File: src/rtl/uart_frame_controller.sv
// rtl/uart_frame_controller.sv - framed UART byte receiver with checksum, timeout and drain stream
module uart_frame_controller #(
   parameter logic [7:0] SYNC_BYTE   = 8'hA5,
   parameter int         MAX_LEN     = 16,
   parameter int         TIMEOUT_CYC = 200000
) (
   input  logic       system_clk,
   input  logic       rst,
   input  logic [7:0] rx_byte,
   input  logic       rx_done,
   output logic [7:0] out_data,
   output logic       out_valid,
   input  logic       out_ready,
   output logic [7:0] frame_len,
   output logic       frame_ok,
   output logic [1:0] err_code,
   output logic       overrun,
   input  logic       err_clr
);

   localparam int AW = (MAX_LEN > 1) ? $clog2(MAX_LEN) : 1;
   localparam int TW = $clog2(TIMEOUT_CYC + 1);

   typedef enum logic [2:0] {S_IDLE, S_LEN, S_PAYLOAD, S_CHECK, S_DRAIN} state_t;

   state_t        state, state_nx;
   logic [7:0]    len;
   logic [7:0]    xsum;
   logic [AW-1:0] wr_idx;
   logic [AW-1:0] rd_idx;
   logic [AW-1:0] rd_nxt;
   logic [TW-1:0] tcnt;
   logic [7:0]    mem [0:(1<<AW)-1];
   logic          busy, tmo, len_bad, chk_ok, last_wr, last_rd, take;
   logic [1:0]    err_new;

   assign busy    = (state == S_LEN) || (state == S_PAYLOAD) || (state == S_CHECK);
   // An arriving byte always beats an expiring timeout in the same cycle.
   assign tmo     = busy && !rx_done && (tcnt == TW'(TIMEOUT_CYC));
   assign len_bad = (rx_byte == 8'd0) || (int'(rx_byte) > MAX_LEN);
   assign chk_ok  = (rx_byte == xsum);
   assign last_wr = (wr_idx == AW'(len - 8'd1));
   assign last_rd = (rd_idx == AW'(len - 8'd1));
   assign rd_nxt  = rd_idx + AW'(1);
   assign take    = out_valid && out_ready;

   always_comb begin
      state_nx = state;
      err_new  = 2'd0;
      case (state)
         S_IDLE: begin
            if (rx_done && rx_byte == SYNC_BYTE) state_nx = S_LEN;
         end
         S_LEN: begin
            if (rx_done) begin
               if (len_bad) begin
                  state_nx = S_IDLE;
                  err_new  = 2'd1;
               end else begin
                  state_nx = S_PAYLOAD;
               end
            end else if (tmo) begin
               state_nx = S_IDLE;
               err_new  = 2'd3;
            end
         end
         S_PAYLOAD: begin
            if (rx_done) begin
               if (last_wr) state_nx = S_CHECK;
            end else if (tmo) begin
               state_nx = S_IDLE;
               err_new  = 2'd3;
            end
         end
         S_CHECK: begin
            if (rx_done) begin
               if (chk_ok) begin
                  state_nx = S_DRAIN;
               end else begin
                  state_nx = S_IDLE;
                  err_new  = 2'd2;
               end
            end else if (tmo) begin
               state_nx = S_IDLE;
               err_new  = 2'd3;
            end
         end
         S_DRAIN: begin
            if (take && last_rd) state_nx = S_IDLE;
         end
         default: state_nx = S_IDLE;
      endcase
   end

   always_ff @(posedge system_clk or negedge rst) begin
      if (!rst) begin
         state     <= S_IDLE;
         len       <= 8'd0;
         xsum      <= 8'd0;
         wr_idx    <= '0;
         rd_idx    <= '0;
         tcnt      <= '0;
         out_data  <= 8'd0;
         out_valid <= 1'b0;
         frame_len <= 8'd0;
         frame_ok  <= 1'b0;
         err_code  <= 2'd0;
         overrun   <= 1'b0;
      end else begin
         state    <= state_nx;
         frame_ok <= 1'b0;
         tcnt     <= (busy && !rx_done) ? tcnt + TW'(1) : '0;
         case (state)
            S_LEN: begin
               if (rx_done) begin
                  len    <= rx_byte;
                  xsum   <= rx_byte;
                  wr_idx <= '0;
               end
            end
            S_PAYLOAD: begin
               if (rx_done) begin
                  xsum   <= xsum ^ rx_byte;
                  wr_idx <= wr_idx + AW'(1);
               end
            end
            S_CHECK: begin
               if (rx_done && chk_ok) begin
                  frame_ok  <= 1'b1;
                  frame_len <= len;
                  out_valid <= 1'b1;
                  out_data  <= mem[0];
                  rd_idx    <= '0;
               end
            end
            S_DRAIN: begin
               if (take) begin
                  if (last_rd) begin
                     out_valid <= 1'b0;
                     out_data  <= 8'd0;
                     frame_len <= 8'd0;
                  end else begin
                     rd_idx   <= rd_nxt;
                     out_data <= mem[rd_nxt];
                  end
               end
            end
            default: ;
         endcase
         if (err_new != 2'd0) err_code <= err_new;
         else if (err_clr)    err_code <= 2'd0;
         if (state == S_DRAIN && rx_done) overrun <= 1'b1;
         else if (err_clr)                overrun <= 1'b0;
      end
   end

   always_ff @(posedge system_clk) begin
      if (state == S_PAYLOAD && rx_done) mem[wr_idx] <= rx_byte;
   end

endmodule

File: config.mk
export PLATFORM = ihp-sg13g2
export DESIGN_NAME = uart_frame_controller
export DESIGN_NICKNAME = d
export VERILOG_FILES = /design/src/rtl/uart_frame_controller.sv
export SDC_FILE = /design/constraint.sdc
export NUM_CORES = 1
export LEC_CHECK = 0
export ABC_AREA = 1
export BUFFER_PORTS_ARGS = -buffer_cell sg13g2_buf_2
export CAP_MARGIN = 20
export CORE_MARGIN = 24
export CORE_UTILIZATION = 25
export DETAILED_ROUTE_END_ITERATION = 7
export SETUP_SLACK_MARGIN = 0.1
export SLEW_MARGIN = 20
export SYNTH_ARGS = -nofsm -noshare
export SYNTH_HDL_FRONTEND = slang
export SYNTH_SLANG_ARGS = --single-unit
File: constraint.sdc
create_clock -name system_clk -period 1.65 [get_ports system_clk]
set_input_delay 0.2475 -clock system_clk [delete_from_list [all_inputs] [get_ports system_clk]]
set_output_delay 0.2475 -clock system_clk [all_outputs]
set_load 0.01 [all_outputs]
==> results.md, run 1 <==
- Post-route clock period utilization: 90.4%
- Sequential share of the synthesized area: 59.2%
- Critical Path Max Stage Delay: 190 ps
- Worst Hold Class: in2reg
- Post-Place Cells: 1,188
- Post-Synthesis Cells: 962
- Vias/cell: 6.03
- Buf+Inv Stages, Crit Path: 3
- Synth top area cells: dfrbpq_1 (59%), o21ai_1 (8.9%), nand2_1 (8.8%), a22oi_1 (4.7%), nand3_1 (3.2%)
- Avg Synthesized Cell Area: 16.7 um2
- CP arrival: 1750 ps
- Area Overhead vs Synth: 21.8%
- Startpoint type of the worst setup path: flip-flop
- Htree depth: 5
- Tightest Pin Transition: 352 ps
- Initial core utilization: 25.4%
- YS warnings: 1
- Final wirelength: 32,800 um
- Post-DP HPWL: 24,600 um
- Bufs on Longest Clock Path: 3
- # clock sinks: 194
- Post-synth cell types: 28
- Pins over their fanout limit: 1
- Worst hold start: err_clr
- DRT antenna net count: 0
- Chip height: 301 um
- Max capacitance violation total: 0
- WP data required: 1910 ps
- CTS tree: done
- Crit path cell chain: nand2_2, nor3_2, nand4_1, buf_2, nor3_2, nand4_1, buf_2, nor3_2, nand3_1, buf_1, nor2b_1
- Commonest cells after routing, fill and taps aside: nand2_1 (193), dfrbpq_1 (193), o21ai_1 (158), tiehi (128), buf_1 (110)
- Root Driver: buf_8
- CP most frequent cell: nor3_2
- # hold bufs at CTS: 0
- Latest clock arrival within the worst-skew pair: 370 ps
- Die ar.: 90,900 um2
- Top Layer Used: Metal4
- GRT Overall Usage: 4.79%
- Clock Pin Slew Worst Setup and Hold Paths: 30 ps
- CP Class: reg2reg
- Max FO, Critical Path: 4
- Via count: 7,589
- RSZ-0062 raised after global routing: yes
- Final Non-Filler Cells: 1,258
- Clock buffer count from CTS: 49
- CP endpoint kind: flip-flop
- Clock Skew: 5.35 ps
- Outcome: finished, violations left
- IO Pins: 34
- Row cnt: 66
- Delay-heaviest family, CP: simple AND/OR/NAND/NOR gates
- DR WL/cell: 26.1 um
- Core area: 63,200 um2
- Tap Count: 0
- Final setup violation count: 0
- Drt drc: 0
- Fin. max-slew vios: 0
- Minimum clock period: 1490 ps
- Global placer's final weighted congestion: 0.460
- Crit-path slowest cell: dfrbpq_2
- Port buffer count: 33
- Share of Yosys cell area claimed by the top area cell type: 59.2%
- Fin nets: 1,271
- Metal3 Wirelength: 14,600 um
- Antenna cells: 0
- Critical R2R Launch: tcnt[0]$_DFF_PN0_
- GRT Residual Overflow: 0
- Routed length on Metal4: 1100 um
- Chip Width: 301 um
- TritonRoute pass-1 iters: 7
- Leak Pwr: 2810 nW
- Metal2 WL: 17,100 um
- Critical path origin: tcnt[0]$_DFF_PN0_
- Setup TNS Final: 0 ps
- First DRT Iteration DRCs: 330
- Post-Syn Area: 16,100 um2
- Failing checks: max-fanout violations
- Fmax: 670 MHz
- Relative slew slack: 86.0%
- Pin count of the biggest net entering global routing: 17
- FF+latch count, synth: 194
- PD cells: 602 nW/um2
- Fraction of layout cells with a size suffix above 1: 10.8%
- Area leader, netlist: dfrbpq_1
- Fin. Hold Viols: 0
- First-pass GRT wire length: 51,300 um
- Initial antenna violation count: 0
- Vias in the first global route: 7,691
- Worst-case vdd ir drop: 7.29 mV
registers in the layout, indices dropped and copies added, names as in the netlist:
register   flops
mem          128
len            8
wr_idx         4
frame_ok       1
rd_idx         4
xsum           8
out_data       8
tcnt          18
state          3
out_valid      1
err_code       2
overrun        1
frame_len      8
layer usage:
metal	track usage [%]	up-vias
Metal1	-	3912
Metal2	11.7	3517
Metal3	7.82	160
Metal4	0.0521	0
Metal5	0	-
area by class of cell:
| cell class | count | area (um2) |
|---|---|---|
| sequential | 194 | 9510 |
| fill | 4189 | 43700 |
| timing repair buffer | 174 | 1460 |
| inverter | 63 | 345 |
| tie | 128 | 929 |
| clock buffer | 49 | 1500 |
| clock inverter | 2 | 10.9 |
| multi-input combinational | 648 | 5810 |
metrics by stage:
stage	cell area (um2)	setup WS (ps)	hold slack, ps	power (mW)	util [%]
floorplan	17000	278	258	7.29	-
global placement	17800	98.1	268	7.47	28.2
detailed placement	17800	34.8	281	7.49	28.2
CTS	19400	78.0	64.3	11.8	30.7
global route	19600	53.4	65.2	12.1	31.0
finish	19600	158	94.6	11.8	31.0
worst register-to-register path, stage by stage (launching register included):
cell and delay, ps:
dfrbpq_2 190, nand2_2 60, nor3_2 110, nand4_1 120, buf_2 110, nor3_2 120, nand4_1 110, buf_2 110
nor3_2 140, nand3_1 140, buf_1 90, nor2b_1 60
kinds of logic (layout without fill, tap and decap cells):
logic type | Yosys count | count (layout) | share of synthesized area, %
AO/OA/AOI/OAI | 263 | 263 | 15.8
XOR/XNOR | 18 | 18 | 1.63
AND/OR/NAND/NOR | 367 | 367 | 18.5
flip-flops | 194 | 194 | 59.2
other | 1 | 128 | 0.0452
buffers and inverters | 119 | 288 | 4.82
synthesized netlist by cell type, drive strengths merged:
cell	number
a21o	8
a21oi	27
a221oi	1
a22oi	69
and2	2
buf	56
dfrbpq	194
inv	63
nand2	201
nand2b	3
nand3	56
nand4	9
nor2	54
nor2b	6
nor3	28
nor4	8
o21ai	158
tiehi	1
xnor2	8
xor2	10
path summary, 6_finish.rpt:
path,to,slack (ps),depth (start not counted)
max,tcnt[16]$_DFF_PN0_,160,11
min,overrun$_DFFE_PN0P_,90,4
max reg2reg,tcnt[16]$_DFF_PN0_,160,11
min reg2reg,tcnt[0]$_DFF_PN0_,270,1
max in group asynchronous,tcnt[10]$_DFF_PN0_,1040,3
min in group asynchronous,frame_len[4]$_DFFE_PN0P_,120,1
report_power, final:
part	internal [mW]	switching, mW	total (mW)
sequential	6.65	0.131	6.78
combinational	0.252	0.432	0.684
clock	2.88	1.44	4.32
total	9.78	2.00	11.8
what timing repair did:
item                                    4_1_cts  5_1_grt
pin swaps                                     2       11
endpoints found under the setup margin       28      106
gates resized for setup                       1       17
setup buffers                                 4       15
hold endpoints to repair                      0        0
No activity file was read; power rests on OpenSTA's default activity.
==> run 2, diff against run 1 <==
- BUFFER_PORTS_ARGS: -buffer_cell sg13g2_buf_2 -> default
- CORE_MARGIN: 24 -> 35
- DONT_BUFFER_PORTS: default -> 1
==> results.md, run 2 (synthesis gave the netlist of run 1 again) <==
- Outcome: finished, violations left
- Failing checks: negative hold slack, max-fanout violations
- Max capacitance violation total: 0
- Htree depth: 5
- First DRT Iteration DRCs: 425
- Vias/cell: 6.12
- CP Class: reg2reg
- RSZ-0062 raised after global routing: yes
- Worst-case vdd ir drop: 10.4 mV
- Critical Path Max Stage Delay: 190 ps
- Global placer's final weighted congestion: 0.474
- GRT Overall Usage: 4.12%
- DR WL/cell: 27.4 um
- Worst hold slack: -10.5 ps
- Biggest regs: mem (128), tcnt (18)
- CP most frequent cell: nor3_2
- First-pass GRT wire length: 50,500 um
- Setup TNS Final: 0 ps
- Fin. Hold Viols: 9
- Fin. max-slew vios: 0
- Net Sw Power: 1.98 mW
- # clock sinks: 194
- WP data required: 1900 ps
- Tightest Pin Transition: 303 ps
- Latest clock arrival within the worst-skew pair: 370 ps
- Bufs on Longest Clock Path: 3
- Top reg by flops: mem
- Core area: 63,100 um2
- Crit-path slowest cell: dfrbpq_2
- Initial antenna violation count: 0
- Tap Count: 0
- Multi-input gate area: 5820 um2
- Sw Share: 16.8%
- Port buffer count: 0
- Gate power share: 5.5%
- IO Pins: 34
- Clock Pin Slew Worst Setup and Hold Paths: 30 ps
- Initial core utilization: 25.4%
- Final setup violation count: 0
- Max FO, Critical Path: 4
- Pin count of the biggest net entering global routing: 62
- Flop pwr share: 57.7%
- Max FFs per register: 128
- Post-DP HPWL: 24,700 um
- Fin nets: 1,221
- Fmax: 657 MHz
- Worst Hold Class: in2async
- DRT antenna net count: 0
- Root Driver: buf_8
- Chip Width: 323 um
- Clock buffer count from CTS: 49
- Clock Skew: 4.85 ps
- Relative slew slack: 87.9%
- Pins over their fanout limit: 1
- Drt drc: 0
- Commonest cells after routing, fill and taps aside: nand2_1 (194), dfrbpq_1 (192), o21ai_1 (158), tiehi (128), buf_1 (92)
- P_int: 9.77 mW
- Clock power share: 36.7%
- Fraction of layout cells with a size suffix above 1: 8.53%
- PD cells: 612 nW/um2
- CP arrival: 1770 ps
- GRT Residual Overflow: 0
- Crit path cell chain: nand2_2, nor3_2, nand4_1, nor3_2, nand4_1, buf_2, nor3_2, nand3_1, nand2b_2, nor2b_2
- Area Overhead vs Synth: 19.5%
- CP endpoint kind: flip-flop
- Leak Pwr: 2830 nW
- Filler Cell Count: 4,139
- TritonRoute pass-1 iters: 4
- R2R Setup Slk: 130 ps
- Minimum clock period: 1520 ps
- Final wirelength: 33,100 um
- Via count: 7,391
- Register Area: 9510 um2
- Chip height: 323 um
- Commonest non-fill, non-tap cell in the layout: nand2_1
- Antenna cells: 0
- Post-route clock period utilization: 92.3%
- Row cnt: 66
- Startpoint type of the worst setup path: flip-flop
- CTS tree: done
- Die ar.: 105,000 um2
- Vias in the first global route: 7,510
-- run 2: changes by cell type in the layout (fill, tap and decap cells not counted), moves of 2 or more --
cell	delta
nor2_2	+2
inv_2	+3
nor2_1	-2
inv_1	-3
buf_8	-2
dlygate4sd3_1	+6
buf_1	-18
buf_2	-39
buf_4	+3
-- run 2: cell type report --
type	count	area share [%]
clock buffers	49	7.84
clock inverters	2	0.0567
inverters	63	1.82
multi-input cells	648	30.3
flip-flops and latches	194	49.5
tie cells	128	4.84
repair buffers	124	5.60
-- run 2: power by group through the flow --
| stage | Clock (mW) | Combinational (mW) | Sequential, mW |
|---|---|---|---|
| floorplan | 0 | 0.516 | 6.78 |
| global placement | 0 | 0.598 | 6.84 |
| detailed placement | 0 | 0.612 | 6.84 |
| CTS | 4.35 | 0.621 | 6.78 |
| global route | 4.55 | 0.733 | 6.80 |
| finish | 4.32 | 0.651 | 6.78 |
-- run 2: what timing repair did --
| action | in CTS | in global routing |
|---|---|---|
| pin swaps | 2 | 9 |
| setup endpoints to repair | 2 | 90 |
| setup buffers | 2 | 11 |
| gates resized for setup | 0 | 17 |
| hold endpoints to repair | 6 | 3 |
| hold buffers | 4 | 2 |
-- run 2: worst max-delay path, delay by kind of cell, from the launching register on --
family / cells / cell delay [ps]
buffers and inverters: 1 / 120
DFF: 1 / 190
and+or+nand+nor: 9 / 1080
-- run 2: through the flow --
| stage | setup WS (ps) | power, mW | utilization, % | cells | cell area (um2) |
|---|---|---|---|---|---|
| floorplan | 278 | 7.29 | - | 1089 | 17000 |
| global placement | 92.4 | 7.43 | 27.6 | 1138 | 17400 |
| detailed placement | 48.0 | 7.45 | 27.6 | 1138 | 17400 |
| CTS | 101 | 11.7 | 30.1 | 1195 | 19000 |
| global route | 38.6 | 12.1 | 30.4 | 1208 | 19200 |
| finish | 128 | 11.8 | 30.4 | 1208 | 19200 |
-- run 2: worst paths after layout --
| kind | startpoint | to | cells past startpoint |
|---|---|---|---|
| min in group system_clk | rx_done | overrun$_DFFE_PN0P_ | 2 |
| min reg2reg | tcnt[0]$_DFF_PN0_ | tcnt[0]$_DFF_PN0_ | 1 |
| max reg2reg | tcnt[1]$_DFF_PN0_ | tcnt[17]$_DFF_PN0_ | 10 |
| max in group asynchronous | rst | len[7]$_DFFE_PN0P_ | 1 |
| min | rst | out_data[7]$_DFFE_PN0P_ | 0 |
| max | tcnt[1]$_DFF_PN0_ | tcnt[17]$_DFF_PN0_ | 10 |
-- run 2: layer usage --
| metal | wire length (um) | vias up | share of wire, % | GRT usage [%] |
|---|---|---|---|---|
| Metal5 | 0 | - | 0 | 0 |
| Metal4 | 952 | 0 | 2.9 | 0.0122 |
| Metal3 | 15400 | 145 | 46 | 7.13 |
| Metal2 | 16800 | 3440 | 51 | 9.53 |
| Metal1 | - | 3806 | - | - |
==> run 3, diff against run 2 <==
- ABC_AREA: 1 -> default
==> results.md, run 3 <==
- Fin nets: 992
- Fin. max-slew vios: 0
- Global placer's final weighted congestion: 0.483
- Drt drc: 0
- TritonRoute pass-1 iters: 5
- R2R Setup Slk: 130 ps
- Port buffer count: 0
- Vias/cell: 6.51
- Via count: 6,373
- Worst hold slack: -12.5 ps
- Crit-path slowest cell: and2_1
- DR WL/cell: 34.7 um
- CP Class: reg2reg
- R2r worst-path depth: 7
- Xor/xnor share of the synthesized area: 2.70%
- Antenna cells: 0
- Post-synth cell types: 34
- Initial core utilization: 25.6%
- Crit path cell chain: nand2b_1, nor2_1, nand2_2, buf_1, nor3_2, and2_1, mux2_1
- YS warnings: 1
- Relative slew slack: 86.7%
- Core area: 69,400 um2
- Die ar.: 113,000 um2
- Fmax: 658 MHz
- Synth cell count leaders: dfrbpq_1 (194), mux2_1 (143), a21oi_1 (44)
- CP arrival: 1780 ps
- Worst Hold Class: in2async
- Top reg by flops: mem
- Vias in the first global route: 6,684
- Metal3 Wirelength: 16,500 um
- # clock sinks: 194
- Leak Pwr: 3200 nW
- Post-DP Area: 18,200 um2
- Setup TNS Final: 0 ps
- Final setup violation count: 0
- Post-Synthesis Cells: 818
- Routed length on Metal4: 770 um
- Minimum clock period: 1520 ps
- Fin. Hold Viols: 16
- Proportion of synthesized area in mux cells: 21.1%
- Clock Skew: 13.8 ps
- Htree depth: 5
- Synth top area cells: dfrbpq_1 (54%), mux2_1 (15%), mux4_1 (6.5%), a21oi_1 (2.3%), o21ai_1 (1.9%)
- Max FFs per register: 128
- Post-DP HPWL: 23,800 um
- Startpoint type of the worst setup path: flip-flop
- Initial antenna violation count: 0
- Ys flop type: dfrbpq_1
- Commonest cells after routing, fill and taps aside: dfrbpq_1 (194), mux2_1 (143), tiehi (128), a21oi_1 (44)
- Clock Pin Slew Worst Setup and Hold Paths: 30 ps
- GRT Residual Overflow: 0
- GRT Overall Usage: 3.85%
- R2R Path End: mem[8][1]$_DFFE_PP_
- Post-route clock period utilization: 92.2%
- Post-route cell area: 19,900 um2
- Outcome: finished, violations left
- Largest family of logic cells by synthesized area: multiplexers
- Commonest non-fill, non-tap cell in the layout: dfrbpq_1
- CP endpoint kind: flip-flop
- Max FO, Critical Path: 8
- Bufs on Longest Clock Path: 3
- Fraction of layout cells with a size suffix above 1: 9.09%
- Area Overhead vs Synth: 12.3%
- Critical path origin: state[2]$_DFFE_PN0P_
- Root Driver: buf_8
- PD cells: 587 nW/um2
- Buf+Inv Stages, Crit Path: 1
- Crit. path cell count: 7
- Row cnt: 69
- Failing checks: negative hold slack, max-fanout violations
- FF+latch count, synth: 194
- Area leader, netlist: dfrbpq_1
- Sequential share of the synthesized area: 53.6%
- Share of Yosys cell area claimed by the top area cell type: 53.6%
- Biggest regs: mem (128), tcnt (18)
- RSZ-0062 raised after global routing: yes
- First DRT Iteration DRCs: 371
- Pin count of the biggest net entering global routing: 67
- Metal2 WL: 16,600 um
- Compound-Gate Fraction of Synth Area: 7.11%
- Tightest Pin Transition: 333 ps
- Pins over their fanout limit: 1
- WP data required: 1910 ps
- Critical R2R Launch: state[2]$_DFFE_PN0P_
- Final wirelength: 33,900 um
- Post-Syn Area: 17,700 um2
- Tap Count: 0
- Worst-case vdd ir drop: 10.9 mV
- Delay-heaviest family, CP: simple AND/OR/NAND/NOR gates
- First-pass GRT wire length: 50,400 um
- Simple-gate area share of the yosys netlist: 9.56%
- Dominant cell by count in the synthesized netlist: dfrbpq_1
- Avg Synthesized Cell Area: 21.7 um2
- Critical Path Max Stage Delay: 290 ps
- Latest clock arrival within the worst-skew pair: 380 ps
- Util after Layout: 28.7%
- DRT antenna net count: 0
- IO Pins: 34
- CTS tree: done
- Max capacitance violation total: 0
- Chip height: 336 um
- Chip Width: 336 um
- Clock buffer count from CTS: 49
[run 3: logic make-up after synthesis]
kind of cell,count (synthesis)
buf+inv,106
simple gates,186
mux,173
compound gates,125
xor+xnor,33
other cells,1
flops,194
[run 3: cell type report]
| class | count | area (um2) |
|---|---|---|
| Tie cell | 128 | 929 |
| Timing Repair Buffer | 68 | 644 |
| Clock buffer | 49 | 1500 |
| Multi-Input combinational cell | 517 | 7190 |
| Fill cell | 4512 | 49500 |
| Sequential cell | 194 | 9500 |
| Clock inverter | 2 | 10.9 |
| Inverter | 21 | 120 |
[run 3: worst max-delay path by stage]
stage	endpoint	slack, ps
global placement	mem[0][5]$_DFFE_PP_	100
finish	mem[8][1]$_DFFE_PP_	130
global route	frame_len[5]$_DFFE_PN0P_	70
CTS	mem[8][1]$_DFFE_PP_	100
detailed placement	mem[8][0]$_DFFE_PP_	100
floorplan	out_data[7]$_DFFE_PN0P_	320
[run 3: through the flow]
stage,total power [mW],setup slack (ps),instances
final,11.7,129,979
after global routing,12.0,71.4,979
after CTS,11.7,101,969
after detailed placement,7.37,104,916
after global placement,7.35,102,916
after floorplan,7.30,315,945
[run 3: layer usage]
metal   GRT usage, %  vias to the layer above  part of all wire [%]
Metal4       0.00744                        6                   2.3
Metal2          8.71                     2969                    49
Metal1             -                     3271                     -
Metal3          6.86                      127                    49
Metal5             0                        -                  0.13
[run 3: timing repair]
action / CTS / global route
endpoints found under the setup margin: 0 / 114
hold buffers: 2 / 6
endpoints found under the hold margin: 2 / 13
resized for setup: 0 / 16
setup buffers: 0 / 4
[run 3: worst reg2reg max path, stage delays in order (launching register included)]
cell	delay, ps
dfrbpq_1	200
nand2b_1	170
nor2_1	140
nand2_2	120
buf_1	110
nor3_2	140
and2_1	290
mux2_1	220
[run 3: report_power, final]
group	internal (mW)	total (mW)	switching, mW
combinational	0.293	0.620	0.327
sequential	6.62	6.75	0.133
clock	2.88	4.32	1.44
total	9.79	11.7	1.90
